===== src/rtl/seq_magnitude_comparator_if.sv =====
// +----------------------------------------------------------------------------+
// | Module  : seq_magnitude_comparator_if                                      |
// | Brief   : start/ready/done request and result bundle for the comparator    |
// | Rev     : 1.0  initial release                                             |
// +----------------------------------------------------------------------------+
`default_nettype none

interface seq_magnitude_comparator_if #(
  parameter int WIDTH = 17
);
  logic             start_i;
  logic             signed_i;
  logic [WIDTH-1:0] A_i;
  logic [WIDTH-1:0] B_i;
  logic             ready_o;
  logic             done_o;
  logic             A_less_than_B_o;
  logic             A_equal_B_o;
  logic             A_greater_than_B_o;

  modport master (
    output start_i, signed_i, A_i, B_i,
    input  ready_o, done_o, A_less_than_B_o, A_equal_B_o, A_greater_than_B_o
  );

  modport slave (
    input  start_i, signed_i, A_i, B_i,
    output ready_o, done_o, A_less_than_B_o, A_equal_B_o, A_greater_than_B_o
  );
endinterface

`default_nettype wire


===== src/rtl/seq_magnitude_comparator.sv =====
// +----------------------------------------------------------------------------+
// | Module  : seq_magnitude_comparator                                         |
// | Brief   : digit-serial MSB-first lt/eq/gt comparator, unsigned or signed   |
// | Rev     : 1.0  initial release                                             |
// +----------------------------------------------------------------------------+
`default_nettype none

module seq_magnitude_comparator #(
  parameter int WIDTH = 17,
  parameter int DIGIT = 4
) (
  input  wire logic                  clk_i,
  input  wire logic                  rst_n_i,
  seq_magnitude_comparator_if.slave  bus
);

  localparam int NDIG = (WIDTH + DIGIT - 1) / DIGIT;
  localparam int EXTW = NDIG * DIGIT;
  localparam int CW   = $clog2(NDIG + 1);
  localparam logic [EXTW-1:0] MSB_MASK = {1'b1, {(EXTW-1){1'b0}}};

  typedef enum logic [1:0] {
    S_IDLE = 2'd0,
    S_CMP  = 2'd1,
    S_DONE = 2'd2
  } state_t;

  state_t          state_q, state_d;
  logic [EXTW-1:0] a_q, a_d, b_q, b_d;
  logic [CW-1:0]   cnt_q, cnt_d;
  logic            lt_q, lt_d, eq_q, eq_d, gt_q, gt_d;

  logic [EXTW-1:0] a_raw, b_raw, a_ext, b_ext;
  logic [DIGIT-1:0] a_top, b_top;

  // Padding bits fill the top digit; they carry the sign only in signed mode.
  if (EXTW > WIDTH) begin : g_pad
    assign a_raw = {{(EXTW-WIDTH){bus.signed_i & bus.A_i[WIDTH-1]}}, bus.A_i};
    assign b_raw = {{(EXTW-WIDTH){bus.signed_i & bus.B_i[WIDTH-1]}}, bus.B_i};
  end else begin : g_nopad
    assign a_raw = bus.A_i;
    assign b_raw = bus.B_i;
  end

  // Flipping the sign bit maps two's complement order onto unsigned order.
  assign a_ext = bus.signed_i ? (a_raw ^ MSB_MASK) : a_raw;
  assign b_ext = bus.signed_i ? (b_raw ^ MSB_MASK) : b_raw;

  assign a_top = a_q[EXTW-1 -: DIGIT];
  assign b_top = b_q[EXTW-1 -: DIGIT];

  always_ff @(posedge clk_i or negedge rst_n_i) begin
    if (!rst_n_i) begin
      state_q <= S_IDLE;
      a_q     <= '0;
      b_q     <= '0;
      cnt_q   <= '0;
      lt_q    <= 1'b0;
      eq_q    <= 1'b0;
      gt_q    <= 1'b0;
    end else begin
      state_q <= state_d;
      a_q     <= a_d;
      b_q     <= b_d;
      cnt_q   <= cnt_d;
      lt_q    <= lt_d;
      eq_q    <= eq_d;
      gt_q    <= gt_d;
    end
  end

  always_comb begin
    state_d = state_q;
    a_d     = a_q;
    b_d     = b_q;
    cnt_d   = cnt_q;
    lt_d    = lt_q;
    eq_d    = eq_q;
    gt_d    = gt_q;
    case (state_q)
      S_IDLE: begin
        if (bus.start_i) begin
          a_d     = a_ext;
          b_d     = b_ext;
          cnt_d   = CW'(NDIG);
          lt_d    = 1'b0;
          eq_d    = 1'b0;
          gt_d    = 1'b0;
          state_d = S_CMP;
        end
      end
      S_CMP: begin
        if (a_top != b_top) begin
          lt_d    = (a_top < b_top);
          gt_d    = (a_top > b_top);
          state_d = S_DONE;
        end else if (cnt_q == CW'(1)) begin
          eq_d    = 1'b1;
          state_d = S_DONE;
        end else begin
          a_d   = a_q << DIGIT;
          b_d   = b_q << DIGIT;
          cnt_d = cnt_q - CW'(1);
        end
      end
      S_DONE:  state_d = S_IDLE;
      default: state_d = S_IDLE;
    endcase
  end

  assign bus.ready_o            = (state_q == S_IDLE);
  assign bus.done_o             = (state_q == S_DONE);
  assign bus.A_less_than_B_o    = lt_q;
  assign bus.A_equal_B_o        = eq_q;
  assign bus.A_greater_than_B_o = gt_q;

endmodule

`default_nettype wire


===== src/flat_wrapper.sv =====
// flat-port wrapper written by rule: the top's interface ports become plain ports
module seq_magnitude_comparator_flat 
#(
  parameter int WIDTH = 17,
  parameter int DIGIT = 4
)
  (clk_i, rst_n_i, bus_start_i, bus_signed_i, bus_A_i, bus_B_i, bus_ready_o, bus_done_o, bus_A_less_than_B_o, bus_A_equal_B_o, bus_A_greater_than_B_o);
  seq_magnitude_comparator_if #(.WIDTH(WIDTH)) bus_i ();
  input  wire logic clk_i;
  input  wire logic rst_n_i;
  input wire logic [$bits(bus_i.start_i)-1:0] bus_start_i;
  input wire logic [$bits(bus_i.signed_i)-1:0] bus_signed_i;
  input wire logic [$bits(bus_i.A_i)-1:0] bus_A_i;
  input wire logic [$bits(bus_i.B_i)-1:0] bus_B_i;
  output wire logic [$bits(bus_i.ready_o)-1:0] bus_ready_o;
  output wire logic [$bits(bus_i.done_o)-1:0] bus_done_o;
  output wire logic [$bits(bus_i.A_less_than_B_o)-1:0] bus_A_less_than_B_o;
  output wire logic [$bits(bus_i.A_equal_B_o)-1:0] bus_A_equal_B_o;
  output wire logic [$bits(bus_i.A_greater_than_B_o)-1:0] bus_A_greater_than_B_o;
  assign bus_i.start_i = bus_start_i;
  assign bus_i.signed_i = bus_signed_i;
  assign bus_i.A_i = bus_A_i;
  assign bus_i.B_i = bus_B_i;
  assign bus_ready_o = bus_i.ready_o;
  assign bus_done_o = bus_i.done_o;
  assign bus_A_less_than_B_o = bus_i.A_less_than_B_o;
  assign bus_A_equal_B_o = bus_i.A_equal_B_o;
  assign bus_A_greater_than_B_o = bus_i.A_greater_than_B_o;
  seq_magnitude_comparator #(.WIDTH(WIDTH), .DIGIT(DIGIT)) u_core (.clk_i(clk_i), .rst_n_i(rst_n_i), .bus(bus_i));
endmodule

===== config.mk =====
export PLATFORM = asap7
export DESIGN_NAME = seq_magnitude_comparator_flat
export DESIGN_NICKNAME = d
export VERILOG_FILES = /design/src/rtl/seq_magnitude_comparator_if.sv /design/src/rtl/seq_magnitude_comparator.sv /design/src/flat_wrapper.sv
export SDC_FILE = /design/constraint.sdc
export NUM_CORES = 1
export LEC_CHECK = 0
export BUFFER_PORTS_ARGS = -buffer_cell BUFx2_ASAP7_75t_R
export CORE_MARGIN = 0.5
export CORE_UTILIZATION = 50
export CORNER = WC
export CTS_BUF_LIST = BUFx8_ASAP7_75t_R BUFx16f_ASAP7_75t_R
export CTS_CLUSTER_DIAMETER = 25
export CTS_CLUSTER_SIZE = 12
export DETAILED_ROUTE_END_ITERATION = 8
export PLACE_DENSITY = 0.73
export SLEW_MARGIN = 30
export SYNTH_ARGS = -nofsm -noshare
export SYNTH_HDL_FRONTEND = slang
export SYNTH_SLANG_ARGS = --single-unit

===== constraint.sdc =====
# times in ps, capacitances in fF
create_clock -name clk_i -period 805 [get_ports clk_i]
set_input_delay 201.25 -clock clk_i [delete_from_list [all_inputs] [get_ports clk_i]]
set_output_delay 201.25 -clock clk_i [all_outputs]
set_load 1 [all_outputs]

Word level (Yosys, flattened, before mapping)
Cells that the tools add are included.
{"block": "op_classes", "add_sub_neg": 1, "order_cmp": 2, "n_eq_ne": 10, "muxes": 26, "bitwise": 4, "n_reduce_logical": 6}
{"cell": "$mux 20", "count": 8}
{"cell": "$pmux 20 s2", "count": 2}
{"cell": "$mux 3", "count": 3}
{"cell": "$reduce_and 4->1", "count": 2}
{"cell": "$mux 2", "count": 3}
{"cell": "$ne 2x2->1 const B", "count": 3}
{"cell": "$pmux 1 s2", "count": 3}
{"cell": "$pmux 3 s2", "count": 1}
{"cell": "$mux 1", "count": 5}
{"cell": "$gt 4x4->1", "count": 1}
{"cell": "$lt 4x4->1", "count": 1}
{"cell": "$ne 2x1->1 const B", "count": 2}
{"cell": "$ne 4x4->1", "count": 1}
{"cell": "$pmux 2 s2", "count": 1}
{"cell": "$eq 3x1->1 const B", "count": 1}
{"cell": "$ne 3x1->1 const B", "count": 1}
{"cell": "$reduce_and 3->1", "count": 1}
{"cell": "$sub 3x1->3 const B", "count": 1}
{"cell": "$and 1x1->1", "count": 2}
{"cell": "$eq 2x1->1 const B", "count": 1}
{"cell": "$eq 2x2->1 const B", "count": 1}
{"cell": "$logic_not 2->1", "count": 1}
{"cell": "$not 1->1", "count": 2}
{"cell": "$reduce_and 2->1", "count": 1}
{"cell": "$reduce_bool 2->1", "count": 1}
{"block": "word_totals", "reg_bits": 48, "inputBits": 38, "output_inout_bits": 5, "word_cells": 56}

Logic depth before layout (Yosys ltp)
Gate-level depths: netlist of the first run.
{"block": "depth", "depth_word": 5, "mapped_depth": 7, "depth_no_buf": 5}

Worst setup path after synthesis of the first run
Ideal clock, no wire load.
{"block": "synth_timing", "path_kind": "input-to-reg", "start": "in bus_start_i", "end": "reg u_core.a_q[19]", "setup_ps": 40.7, "arrival_ps": 409.4, "t_required_ps": 764.3, "path_slack_ps": 354.9, "path_stages": 6, "n_path_buf": 2, "cell_sequence": "OAI21x1 -> AOI21x1 -> BUFx2 -> BUFx2 -> OA211x2 -> AOI22x1"}
{"block": "synth_between", "elab_chain_len": 2}
{"element": "start: declaration", "line_no": "flat_wrapper.sv:11", "source": "input wire logic [$bits(bus_i.start_i)-1:0] bus_start_i;"}
{"element": "$ne 2x2->1 (no source line)"}
{"element": "$reduce_and 4->1 (no source line)"}
{"element": "end signal: assignment", "line_no": "seq_magnitude_comparator.sv:55", "source": "a_q <= '0;"}
{"element": "end signal: assignment", "line_no": "seq_magnitude_comparator.sv:63", "source": "a_q <= a_d;"}
{"element": "end: declaration", "line_no": "seq_magnitude_comparator.sv:29", "source": "logic [EXTW-1:0] a_q, a_d, b_q, b_d;"}
No other way between the ends.
A chain may end at the register's enable or synchronous reset.

Worst setup path in the final report of the first run
{"block": "layout_timing", "start": "reg u_core.a_q[19]", "end": "reg u_core.a_q[10]"}
{"block": "layout_between", "elab_chain_len": 3}
{"element": "$ne 4x4->1", "line_no": "seq_magnitude_comparator.sv:93", "source": "if (a_top != b_top) begin"}
{"element": "$ne 2x2->1 (no source line)"}
{"element": "$reduce_and 4->1 (no source line)"}
No other way between the ends.

==> results of run 1 <==
==> final cells by class <==
class / count / area, um2 / share of cell area (%)
clock buffers: 5 / 0.875 / 1.97
tie cells: 48 / 2.10 / 4.74
clock inverters: 3 / 0.175 / 0.395
flip-flops and latches: 48 / 18.2 / 41.1
repair buffers: 49 / 3.82 / 8.62
multi-input cells: 146 / 16.3 / 36.7
well taps: 64 / 1.87 / 4.21
inverters: 23 / 1.04 / 2.34
==> cells by family after synthesis <==
family,count (synthesis),share of synthesized area [%]
other,1,0.114
XOR/XNOR,4,1.67
AO/OA/AOI/OAI,82,26.7
flip-flops,48,47.2
buffers and inverters,51,10.5
AND/OR/NAND/NOR,60,13.8
==> registers in the layout (all words and copies together) (netlist names) <==
register and flops:
u_core.a_q 20, u_core.b_q 20, u_core.bus.A_equal_B_o 1, u_core.bus.A_greater_than_B_o 1, u_core.bus.A_less_than_B_o 1, u_core.cnt_q 3, u_core.state_q 2
==> final timing paths <==
| check | start | endpoint | slack, ps | cells after the start |
|---|---|---|---|---|
| worst max-delay path | u_core.a_q[19] | u_core.a_q[10] | 235 | 7 |
| worst min-delay path | u_core.b_q[7] | u_core.b_q[7] | 82 | 1 |
| worst max register to register | u_core.a_q[19] | u_core.a_q[10] | 235 | 7 |
| worst min register to register | u_core.b_q[7] | u_core.b_q[7] | 82 | 1 |
| max in group asynchronous | rst_n_i | u_core.b_q[12] | 477 | 2 |
| min in group asynchronous | rst_n_i | u_core.b_q[1] | 165 | 1 |
==> routing by layer <==
layer	vias up	GRT usage (%)	wire length, um
M3	143	17.1	311
M6	0	0	0
M1	967	-	-
M5	0	2.36	15
M2	1419	19.9	241
M7	-	0	0
M4	25	2.27	60
==> through the flow <==
stage	area, um2	setup slack, ps
floorplan	40.6	355
global placement	43.0	231
detailed placement	43.3	236
CTS	44.3	238
global route	44.3	220
finish	44.3	235
==> power by group <==
group / total, W / internal [W] / switching, W
logic: 0.000168 / 0.0000804 / 0.0000877
clock network: 0.0000352 / 0.0000174 / 0.0000177
registers: 0.000120 / 0.0000991 / 0.0000212
total: 0.000324 / 0.000197 / 0.000127
==> cell usage after synthesis (3+ instances only) <==
library cell  instances  share of area [%]
AND3x1                4               0.91
XOR2x2                4                1.7
OAI21x1               3               0.91
NOR2x1                6                1.4
NAND2x1              34                7.7
OA21x2                7                1.9
OA211x2              30                9.1
BUFx12f               4                2.7
AO21x1                3               0.68
AO32x1                8                2.4
BUFx3                 6                1.4
AND2x2                5                1.1
OR3x1                 8                1.8
AOI22x1              28                 11
DFFASRHQNx1          48                 47
INVx1                22                2.5
BUFx2                16                3.0
==> worst max-delay path: cells and delay by family, from the launching register on <==
family	cells	cell delay [ps]
xor gates and xnor gates	1	52
DFF	1	119
buffers and inverters	3	146
AOI/OAI and AO/OA	2	123
and+or+nand+nor	1	85
==> metrics.md, run 1 <==
| Metric | Value |
|---|---|
| Worst Skew | `3.77 ps` |
| Via count | `2,554` |
| Cts hold-fix bufs | `0` |
| Post-synthesis cell area | `roughly 39 um2` |
| PD cells | `7310 nW/um2` |
| Congestion Overflow GR | `0` |
| HPWL after DPL | `440 um` |
| Non-filler instance count after layout | `386` |
| VDD IR max | `0.00163 V` |
| Cells after DPL | `roughly 380` |
| Fraction of layout cells with a size suffix above 1 | `32.9%` |
| Total clock sinks | `48` |
| CP endpoint kind | `register` |
| Post-CTS Setup Inserts | `0` |
| Syn. warnings | `1` |
| GP Congestion | `0.539` |
| Critical path data required time | `between 800 and 900 ps` |
| Largest fanout on the critical path | `17` |
| Status | `completed` |
| Post-synthesis sequential element count | `48` |
| Crit Path Category | `register to register` |
| Post-synth top flop | `DFFASRHQNx1` |
| CTS tree | `done` |
| Clock Path Buffers | `2` |
| Cells along the critical path | `XOR2x2, OR4x2, AO221x2, BUFx6f, BUFx6f, BUFx5, AOI22x1` |
| Ant diodes | `0` |
| Critical Path Most Common Cell | `BUFx6f` |
| Drt drc | `0` |
| # port buffers | `42` |
| WL final | `approximately 630 um` |
| Slowest cell on the critical path | `DFFASRHQNx1` |
| Fill cells | `430` |
| Leakage | `~360 nW` |
| Arr. time, crit path | `604 ps` |
| Min cycle time layout | `~570 ps` |
| Post-synthesis sequential area ratio | `47.2%` |
| Number of global-route vias before repair | `2,412` |
| Worst Max-Slew Pin Slew | `between 150 and 200 ps` |
| Max incr delay on CP | `119 ps` |
| Worst-path clk slew | `between 20 and 30 ps` |
| Vias per std cell | `6.62` |
| Unrepaired setup endpoints after global routing | `false` |
| Final setup fails | `0` |
| FP Rows | `32` |
| Num CTS Buffers | `5` |
| Most frequent cells in the layout | `48 x DFFASRHQNx1, 48 x TIEHIx1, 44 x BUFx2` |
| Syn Inst Count | `246` |
| Io pins | `43` |
| Post-synthesis async set-or-reset flop share | `100%` |
| Core Util, Final | `59.0%` |
| Global-route usage over all layers | `roughly 8.5%` |
| H-Tree Depth | `2` |
| Die area | `95.6 um2` |
| Clock Latency Late Sink | `about 69 ps` |
| Initial core utilization | `about half` |
| Final Cycle Share | `70.8%` |
| Setup TNS | `0 ps` |
| Area grow syn2layout | `15.1%` |
| DRT iter0 DRCs | `91` |
| Worst hold slack | `about 80 ps` |
| Maxcap violations | `0` |
| CTS resizes | `0` |
| Slew HR | `40.6%` |
| Worst min path class | `register to register` |
| Drt first pass iters | `2` |
| FMAX | `1750 MHz` |
| Antenna-violating nets left | `0` |
| Die X | `9.78 um` |
| Library cells used by synthesis | `27` |
| CTS root buffer | `BUFx8` |
| Tot Pwr | `0.000324 W` |
| Average cell area after synthesis | `0.157 um2` |
| Largest net degree at the start of global routing | `70` |
| Nets | `359` |
| First-pass GRT wire length | `between 1000 and 1500 um` |
| Core Region | `around 75 um2` |
| Final hold vios | `0` |
| Die height | `about 9.8 um` |
| Startpoint Class | `register` |
| Max Slew Vio Count | `0` |
| Mean routed wirelength per cell | `between 1.5 and 2 um` |
Power figures use the tool's default switching activity.
==> inputs of run 2 (changes only) <==
--- a/config.mk
+++ b/config.mk
@@ -5,6 +5,7 @@
 export SDC_FILE = /design/constraint.sdc
 export NUM_CORES = 1
 export LEC_CHECK = 0
+export ABC_AREA = 1
 export BUFFER_PORTS_ARGS = -buffer_cell BUFx2_ASAP7_75t_R
 export CORE_MARGIN = 0.5
 export CORE_UTILIZATION = 50
@@ -13,7 +14,7 @@
 export CTS_CLUSTER_DIAMETER = 25
 export CTS_CLUSTER_SIZE = 12
 export DETAILED_ROUTE_END_ITERATION = 8
-export PLACE_DENSITY = 0.73
+export PLACE_DENSITY = 0.72
 export SLEW_MARGIN = 30
 export SYNTH_ARGS = -nofsm -noshare
 export SYNTH_HDL_FRONTEND = slang
==> constraint.sdc (replaced) <==
# times in ps, capacitances in fF
create_clock -name clk_i -period 580 [get_ports clk_i]
set_input_delay 145 -clock clk_i [delete_from_list [all_inputs] [get_ports clk_i]]
set_output_delay 145 -clock clk_i [all_outputs]
set_load 1 [all_outputs]
==> metrics.md, run 2 <==
| Metric | Value |
|---|---|
| CP endpoint kind | `register` |
| Core Region | `94.5 um2 (+26%)` |
| CTS tree | `done` |
| Global-route usage over all layers | `8.64% (+0.15 points)` |
| Startpoint Class | `register` |
| Post-place setup slack | `109 ps (-127 ps)` |
| CTS root buffer | `BUFx8` |
| Die height | `10.8 um (+10%)` |
| Syn Inst Count | `341 (+39%)` |
| PD cells | `9890 nW/um2 (+35%)` |
| Arr. time, crit path | `503 ps (-101 ps)` |
| Post-synthesis cell area | `47.9 um2 (+24%)` |
| Yosys top cell area share | `38.0% (-9.2 points)` |
| Syn. warnings | `1 (unchanged)` |
| Via count | `3,064 (+20%)` |
| Area of the multi-input gates | `25.3 um2 (+56%)` |
| Clock Latency Late Sink | `68 ps (about the same)` |
| Crit Path Category | `register to register` |
| Setup TNS | `0 ps (unchanged)` |
| # port buffers | `42 (unchanged)` |
| Post-synthesis sequential area ratio | `38.0% (-9.2 points)` |
| Post-CTS Setup Inserts | `0 (unchanged)` |
| Initial core utilization | `50.6% (-0.63 points)` |
| Final hold vios | `0 (unchanged)` |
| Post-synth top flop | `DFFASRHQNx1` |
| Drt drc | `0 (unchanged)` |
| Unrepaired setup endpoints after global routing | `false` |
| VDD IR max | `0.00336 V (+110%)` |
| Maxcap violations | `0 (unchanged)` |
| Num CTS Buffers | `5 (unchanged)` |
| Ant diodes | `0 (unchanged)` |
| Most frequent cells in the layout | `73 x AOI21x1, 48 x DFFASRHQNx1, 48 x TIEHIx1` |
| Largest regs | `u_core.a_q (20), u_core.b_q (20), u_core.cnt_q (3)` |
| Largest net degree at the start of global routing | `43 (-39%)` |
| HPWL after DPL | `574 um (+30%)` |
| Status | `completed` |
| Die area | `116 um2 (+22%)` |
| GP Congestion | `0.523 (-3.1%)` |
| Post-layout instance area | `56.0 um2 (+26%)` |
| M3 wire len | `403 um (+30%)` |
| Largest fanout on the critical path | `24 (+7)` |
| Slew HR | `46.1% (+5.5 points)` |
| Synth area leaders | `DFFASRHQNx1 38%, AOI21x1 18%, NOR2x2 10%` |
| Leakage | `519 nW (+43%)` |
| Worst hold slack | `67.7 ps (-14.1 ps)` |
| Vias per std cell | `6.06 (-8.5%)` |
| Cells after DPL | `496 (+31%)` |
| Final setup fails | `0 (unchanged)` |
| Antenna-violating nets left | `0 (unchanged)` |
| Io pins | `43 (unchanged)` |
| First-pass GRT wire length | `1290 um (+21%)` |
| FMAX | `2160 MHz (+23%)` |
| Post-DP Area | `54.4 um2 (+26%)` |
| Clock Path Buffers | `2 (unchanged)` |
| Synth area leader | `DFFASRHQNx1` |
| Worst min path class | `input port to async pin` |
| Most common cell in the netlist | `AOI21x1` |
| Fraction of layout cells with a size suffix above 1 | `25.8% (-7.1 points)` |
| Commonest non-fill, non-tap cell in the layout | `AOI21x1` |
| Average cell area after synthesis | `0.140 um2 (-10%)` |
| Congestion Overflow GR | `0 (unchanged)` |
| Setup WS post-layout | `116 ps (-118 ps)` |
| Non-filler instance count after layout | `506 (+31%)` |
| Max Slew Vio Count | `0 (unchanged)` |
| Mean routed wirelength per cell | `1.48 um (-8.9%)` |
| Library cells used by synthesis | `25 (-7.4%)` |
| H-Tree Depth | `2 (unchanged)` |
| Worst Skew | `3.54 ps (-0.227 ps)` |
| Min cycle time layout | `464 ps (-107 ps)` |
| Worst Max-Slew Pin Slew | `172 ps (-17.6 ps)` |
| Cts hold-fix bufs | `0 (unchanged)` |
| Wl on M2 | `285 um (+18%)` |
| Number of global-route vias before repair | `2,952 (+22%)` |
| Fill cells | `540 (+26%)` |
| Uppermost layer routed | `M5` |
| Routed wl M4 | `50 um (-17%)` |
| Register cell area after layout | `18.2 um2 (unchanged)` |
| DRT iter0 DRCs | `19 (-79%)` |
| Die X | `10.8 um (+10%)` |
| Area grow syn2layout | `17.1%` |
| Nets | `471 (+31%)` |
| Post-synthesis async set-or-reset flop share | `100% (unchanged)` |
| Critical path data required time | `620 ps (-219 ps)` |
| Final Cycle Share | `79.9% (+9.1 points)` |
| Post-synthesis sequential element count | `48 (unchanged)` |
| FP Rows | `36 (+13%)` |
| WL final | `751 um (+19%)` |
| Total clock sinks | `48 (unchanged)` |
| Worst-path clk slew | `25 ps (about the same)` |
| CTS resizes | `0 (unchanged)` |
| Synth top cells by count | `73 x AOI21x1, 48 x DFFASRHQNx1, 40 x INVx1` |
| Drt first pass iters | `3 (+1)` |
==> run 2: cell types whose count changed after synthesis, moves of 22 or more <==
| cell | change |
|---|---|
| AOI21x1 | +72 |
| NOR2x2 | +34 |
| OA211x2 | -30 |
| AOI22x1 | -27 |
| NOR2x1 | +26 |
| AO21x1 | +22 |
==> run 2: layout make-up <==
type / count / area share, %
clock buffer: 6 / 1.87
inverter: 45 / 3.70
tap: 72 / 3.75
timing repair buffer: 58 / 9.11
sequential: 48 / 32.5
tie: 48 / 3.75
clock inverter: 2 / 0.156
multi-input combinational: 227 / 45.2
==> run 2: critical path, stage by stage (launching register included) <==
cell         delay (ps)
DFFASRHQNx1         110
INVx1                38
NAND2x1              31
NAND2x1              24
NOR2x1               33
NAND3x2              68
BUFx6f               73
AOI21x1              33
NOR2x2               20
==> run 2: logic make-up (layout without fill, tap and decap cells) <==
logic type               count (synthesis)  after routing  synth area share [%]
XOR/XNOR                                 2              2                 0.670
AND/OR/NAND/NOR                        102            102                  23.5
other                                    1             48                0.0914
flip-flops                              48             48                  38.0
buffers and inverters                   65            111                  8.99
AO/OA/AOI/OAI                          122            122                  28.5
adder cells (fa/ha/maj)                  1              1                 0.274
==> run 2: power breakdown <==
part	leakage (nW)	internal, W	switching [W]	total (W)
sequential	124	0.000136	0.0000287	0.000164
clock	20.5	0.0000280	0.0000239	0.0000519
combinational	375	0.000130	0.000207	0.000337
total	519	0.000294	0.000259	0.000554
==> run 2: layer usage <==
layer  global-route usage, %  up-vias
M2                      19.7     1706
M6                         0        0
M4                      1.71       21
M5                      1.66        0
M1                         -     1222
M3                      18.8      115
M7                         0        -
==> run 2: per-stage QoR <==
step	power (W)	utilization, %
detailed placement	0.000500	57.5
global placement	0.000495	57.1
floorplan	0.000473	-
finish	0.000554	59.3
CTS	0.000552	58.7
global route	0.000578	59.3
==> run 2: path summary, 6_finish.rpt <==
kind	start	end	cells past startpoint	slack [ps]
worst max-delay path	u_core.a_q[17]	u_core.a_q[5]	8	116
worst min-delay path	rst_n_i	u_core.bus.A_greater_than_B_o	1	68
worst max register to register	u_core.a_q[17]	u_core.a_q[5]	8	116
worst min register to register	u_core.bus.A_greater_than_B_o	u_core.bus.A_greater_than_B_o	1	82
max in group asynchronous	rst_n_i	u_core.a_q[6]	3	412
min in group clk_i	u_core.bus.A_greater_than_B_o	u_core.bus.A_greater_than_B_o	1	82
==> inputs of run 3 (changes only) <==
--- a/config.mk
+++ b/config.mk
@@ -5,7 +5,7 @@
 export SDC_FILE = /design/constraint.sdc
 export NUM_CORES = 1
 export LEC_CHECK = 0
-export ABC_AREA = 1
+export ABC_AREA = 0
 export BUFFER_PORTS_ARGS = -buffer_cell BUFx2_ASAP7_75t_R
 export CORE_MARGIN = 0.5
 export CORE_UTILIZATION = 50
@@ -14,7 +14,7 @@
 export CTS_CLUSTER_DIAMETER = 25
 export CTS_CLUSTER_SIZE = 12
 export DETAILED_ROUTE_END_ITERATION = 8
-export PLACE_DENSITY = 0.72
+export PLACE_DENSITY = 0.73
 export SLEW_MARGIN = 30
 export SYNTH_ARGS = -nofsm -noshare
 export SYNTH_HDL_FRONTEND = slang
==> constraint.sdc (replaced) <==
# times in ps, capacitances in fF
create_clock -name clk_i -period 450 [get_ports clk_i]
set_input_delay 112.5 -clock clk_i [delete_from_list [all_inputs] [get_ports clk_i]]
set_output_delay 112.5 -clock clk_i [all_outputs]
set_load 1 [all_outputs]
==> metrics.md, run 3 (synthesized netlist as in run 1, its figures left out) <==
| Metric | Value |
|---|---|
| Status | `completed` |
| Crit Path Category | `register to register` |
| PD cells | `13,100 nW/um2 (+32%)` |
| Congestion Overflow GR | `0 (unchanged)` |
| Final hold vios | `0 (unchanged)` |
| CTS root buffer | `BUFx8` |
| Leakage | `381 nW (-27%)` |
| Largest net degree at the start of global routing | `44 (+2.3%)` |
| Cells after DPL | `390 (-21%)` |
| HPWL after DPL | `461 um (-20%)` |
| Critical path data required time | `511 ps (-109 ps)` |
| Die area | `95.6 um2 (-18%)` |
| Drt drc | `0 (unchanged)` |
| CP endpoint kind | `register` |
| Num CTS Buffers | `5 (unchanged)` |
| Cells along the critical path | `XOR2x2, OR4x2, AO221x2, BUFx6f, AO32x1` |
| Fraction of layout cells with a size suffix above 1 | `35.1% (+9.3 points)` |
| Slowest cell on the critical path | `DFFASRHQNx1` |
| Initial core utilization | `51.3% (+0.63 points)` |
| CTS resizes | `0 (unchanged)` |
| DRT iter0 DRCs | `54 (+35)` |
| Nets | `371 (-21%)` |
| FMAX | `2290 MHz (+6.0%)` |
| GP Congestion | `0.564 (+8.0%)` |
| CTS tree | `done` |
| Slew HR | `52.0% (+5.9 points)` |
| Drt first pass iters | `4 (+1)` |
| Total clock sinks | `48 (unchanged)` |
| Tot Pwr | `0.000592 W (+6.8%)` |
| Clock Latency Late Sink | `69 ps (about the same)` |
| Worst Skew | `3.91 ps (+0.374 ps)` |
| Post-DP Area | `44.3 um2 (-18%)` |
| Post-layout instance area | `45.3 um2 (-19%)` |
| Max Slew Vio Count | `0 (unchanged)` |
| H-Tree Depth | `2 (unchanged)` |
| Maxcap violations | `0 (unchanged)` |
| Number of global-route vias before repair | `2,517 (-15%)` |
| Die X | `9.78 um (-9.3%)` |
| Worst-path clk slew | `25 ps (about the same)` |
| Io pins | `43 (unchanged)` |
| Min cycle time layout | `437 ps (-26.2 ps)` |
| Mean routed wirelength per cell | `1.63 um (+10%)` |
| Commonest non-fill, non-tap cell in the layout | `BUFx2` |
| Final Cycle Share | `97.2% (+17 points)` |
| Most frequent cells in the layout | `52 x BUFx2, 48 x DFFASRHQNx1, 48 x TIEHIx1` |
| WL final | `649 um (-14%)` |
| Via count | `2,632 (-14%)` |
| Cts hold-fix bufs | `0 (unchanged)` |
| Startpoint Class | `register` |
| Max incr delay on CP | `99 ps (-11 ps)` |
| Arr. time, crit path | `499 ps (-5 ps)` |
| Worst min path class | `input port to async pin` |
| First-pass GRT wire length | `1100 um (-15%)` |
| Largest fanout on the critical path | `14 (-42%)` |
| Area grow syn2layout | `17.6%` |
| Vias per std cell | `6.63 (+9.5%)` |
| VDD IR max | `0.00374 V (+11%)` |
| Non-filler instance count after layout | `397 (-22%)` |
| Worst hold slack | `66.0 ps (-1.67 ps)` |
| Largest regs | `u_core.a_q (20), u_core.b_q (20), u_core.cnt_q (3)` |
| FP Rows | `32 (-11%)` |
| Clock Path Buffers | `2 (unchanged)` |
| Antenna-violating nets left | `0 (unchanged)` |
| Ant diodes | `0 (unchanged)` |
| Core Region | `75.1 um2 (-20%)` |
| Setup TNS | `0 ps (unchanged)` |
| Global-route usage over all layers | `8.76% (+0.12 points)` |
| Die height | `9.78 um (-9.3%)` |
| Final setup fails | `0 (unchanged)` |
| Unrepaired setup endpoints after global routing | `false` |
| Post-CTS Setup Inserts | `0 (unchanged)` |
| # port buffers | `42 (unchanged)` |
| Worst Max-Slew Pin Slew | `153 ps (-19.0 ps)` |
[run 3: area by class of cell]
class	count	area (um2)
Inverter	23	1.04
Clock inverter	2	0.102
Clock buffer	5	0.875
Sequential cell	48	18.2
Timing Repair Buffer	61	4.87
Tie cell	48	2.10
Multi-Input combinational cell	146	16.3
Tap cell	64	1.87
Fill cell	421	29.8
[run 3: power breakdown]
| group | total [W] | leakage (nW) | internal, W | switching [W] |
|---|---|---|---|---|
| registers | 0.000211 | 121 | 0.000177 | 0.0000333 |
| logic | 0.000320 | 243 | 0.000155 | 0.000165 |
| clock network | 0.0000607 | 17.6 | 0.0000304 | 0.0000302 |
| total | 0.000592 | 381 | 0.000362 | 0.000229 |
[run 3: metal layers]
layer / GRT usage [%] / vias up / routed length, um
M7: 0 / - / 0
M6: 0 / 0 / 0
M5: 2.88 / 0 / 18
M4: 2.44 / 27 / 57
M3: 17.6 / 150 / 328
M2: 20.0 / 1465 / 245
M1: - / 990 / -
[run 3: worst max-delay path: cells and delay by family, from the launching register on]
kind / cells / cell delay [ps]
compound gates: 2 / 145
flops: 1 / 99
simple gates: 1 / 72
buf+inv: 1 / 58
xor+xnor: 1 / 49
[run 3: metrics by stage]
| stage | worst slack (ps) | util (%) |
|---|---|---|
| floorplan | 0.722 | - |
| global placement | 21.5 | 59.0 |
| detailed placement | 16.1 | 59.0 |
| CTS | 15.1 | 60.3 |
| global route | 2.76 | 60.3 |
| finish | 12.5 | 60.3 |
[run 3: path summary, 6_finish.rpt]
check,to,from,cells past startpoint,slack (ps)
worst max-delay path,u_core.b_q[2],u_core.b_q[18],5,13
max in group asynchronous,u_core.b_q[16],rst_n_i,2,268
worst max register to register,u_core.b_q[2],u_core.b_q[18],5,13
worst min-delay path,u_core.b_q[0],rst_n_i,1,66
worst min register to register,u_core.a_q[4],u_core.a_q[4],1,83
min in group clk_i,u_core.a_q[3],bus_A_i[3],2,76
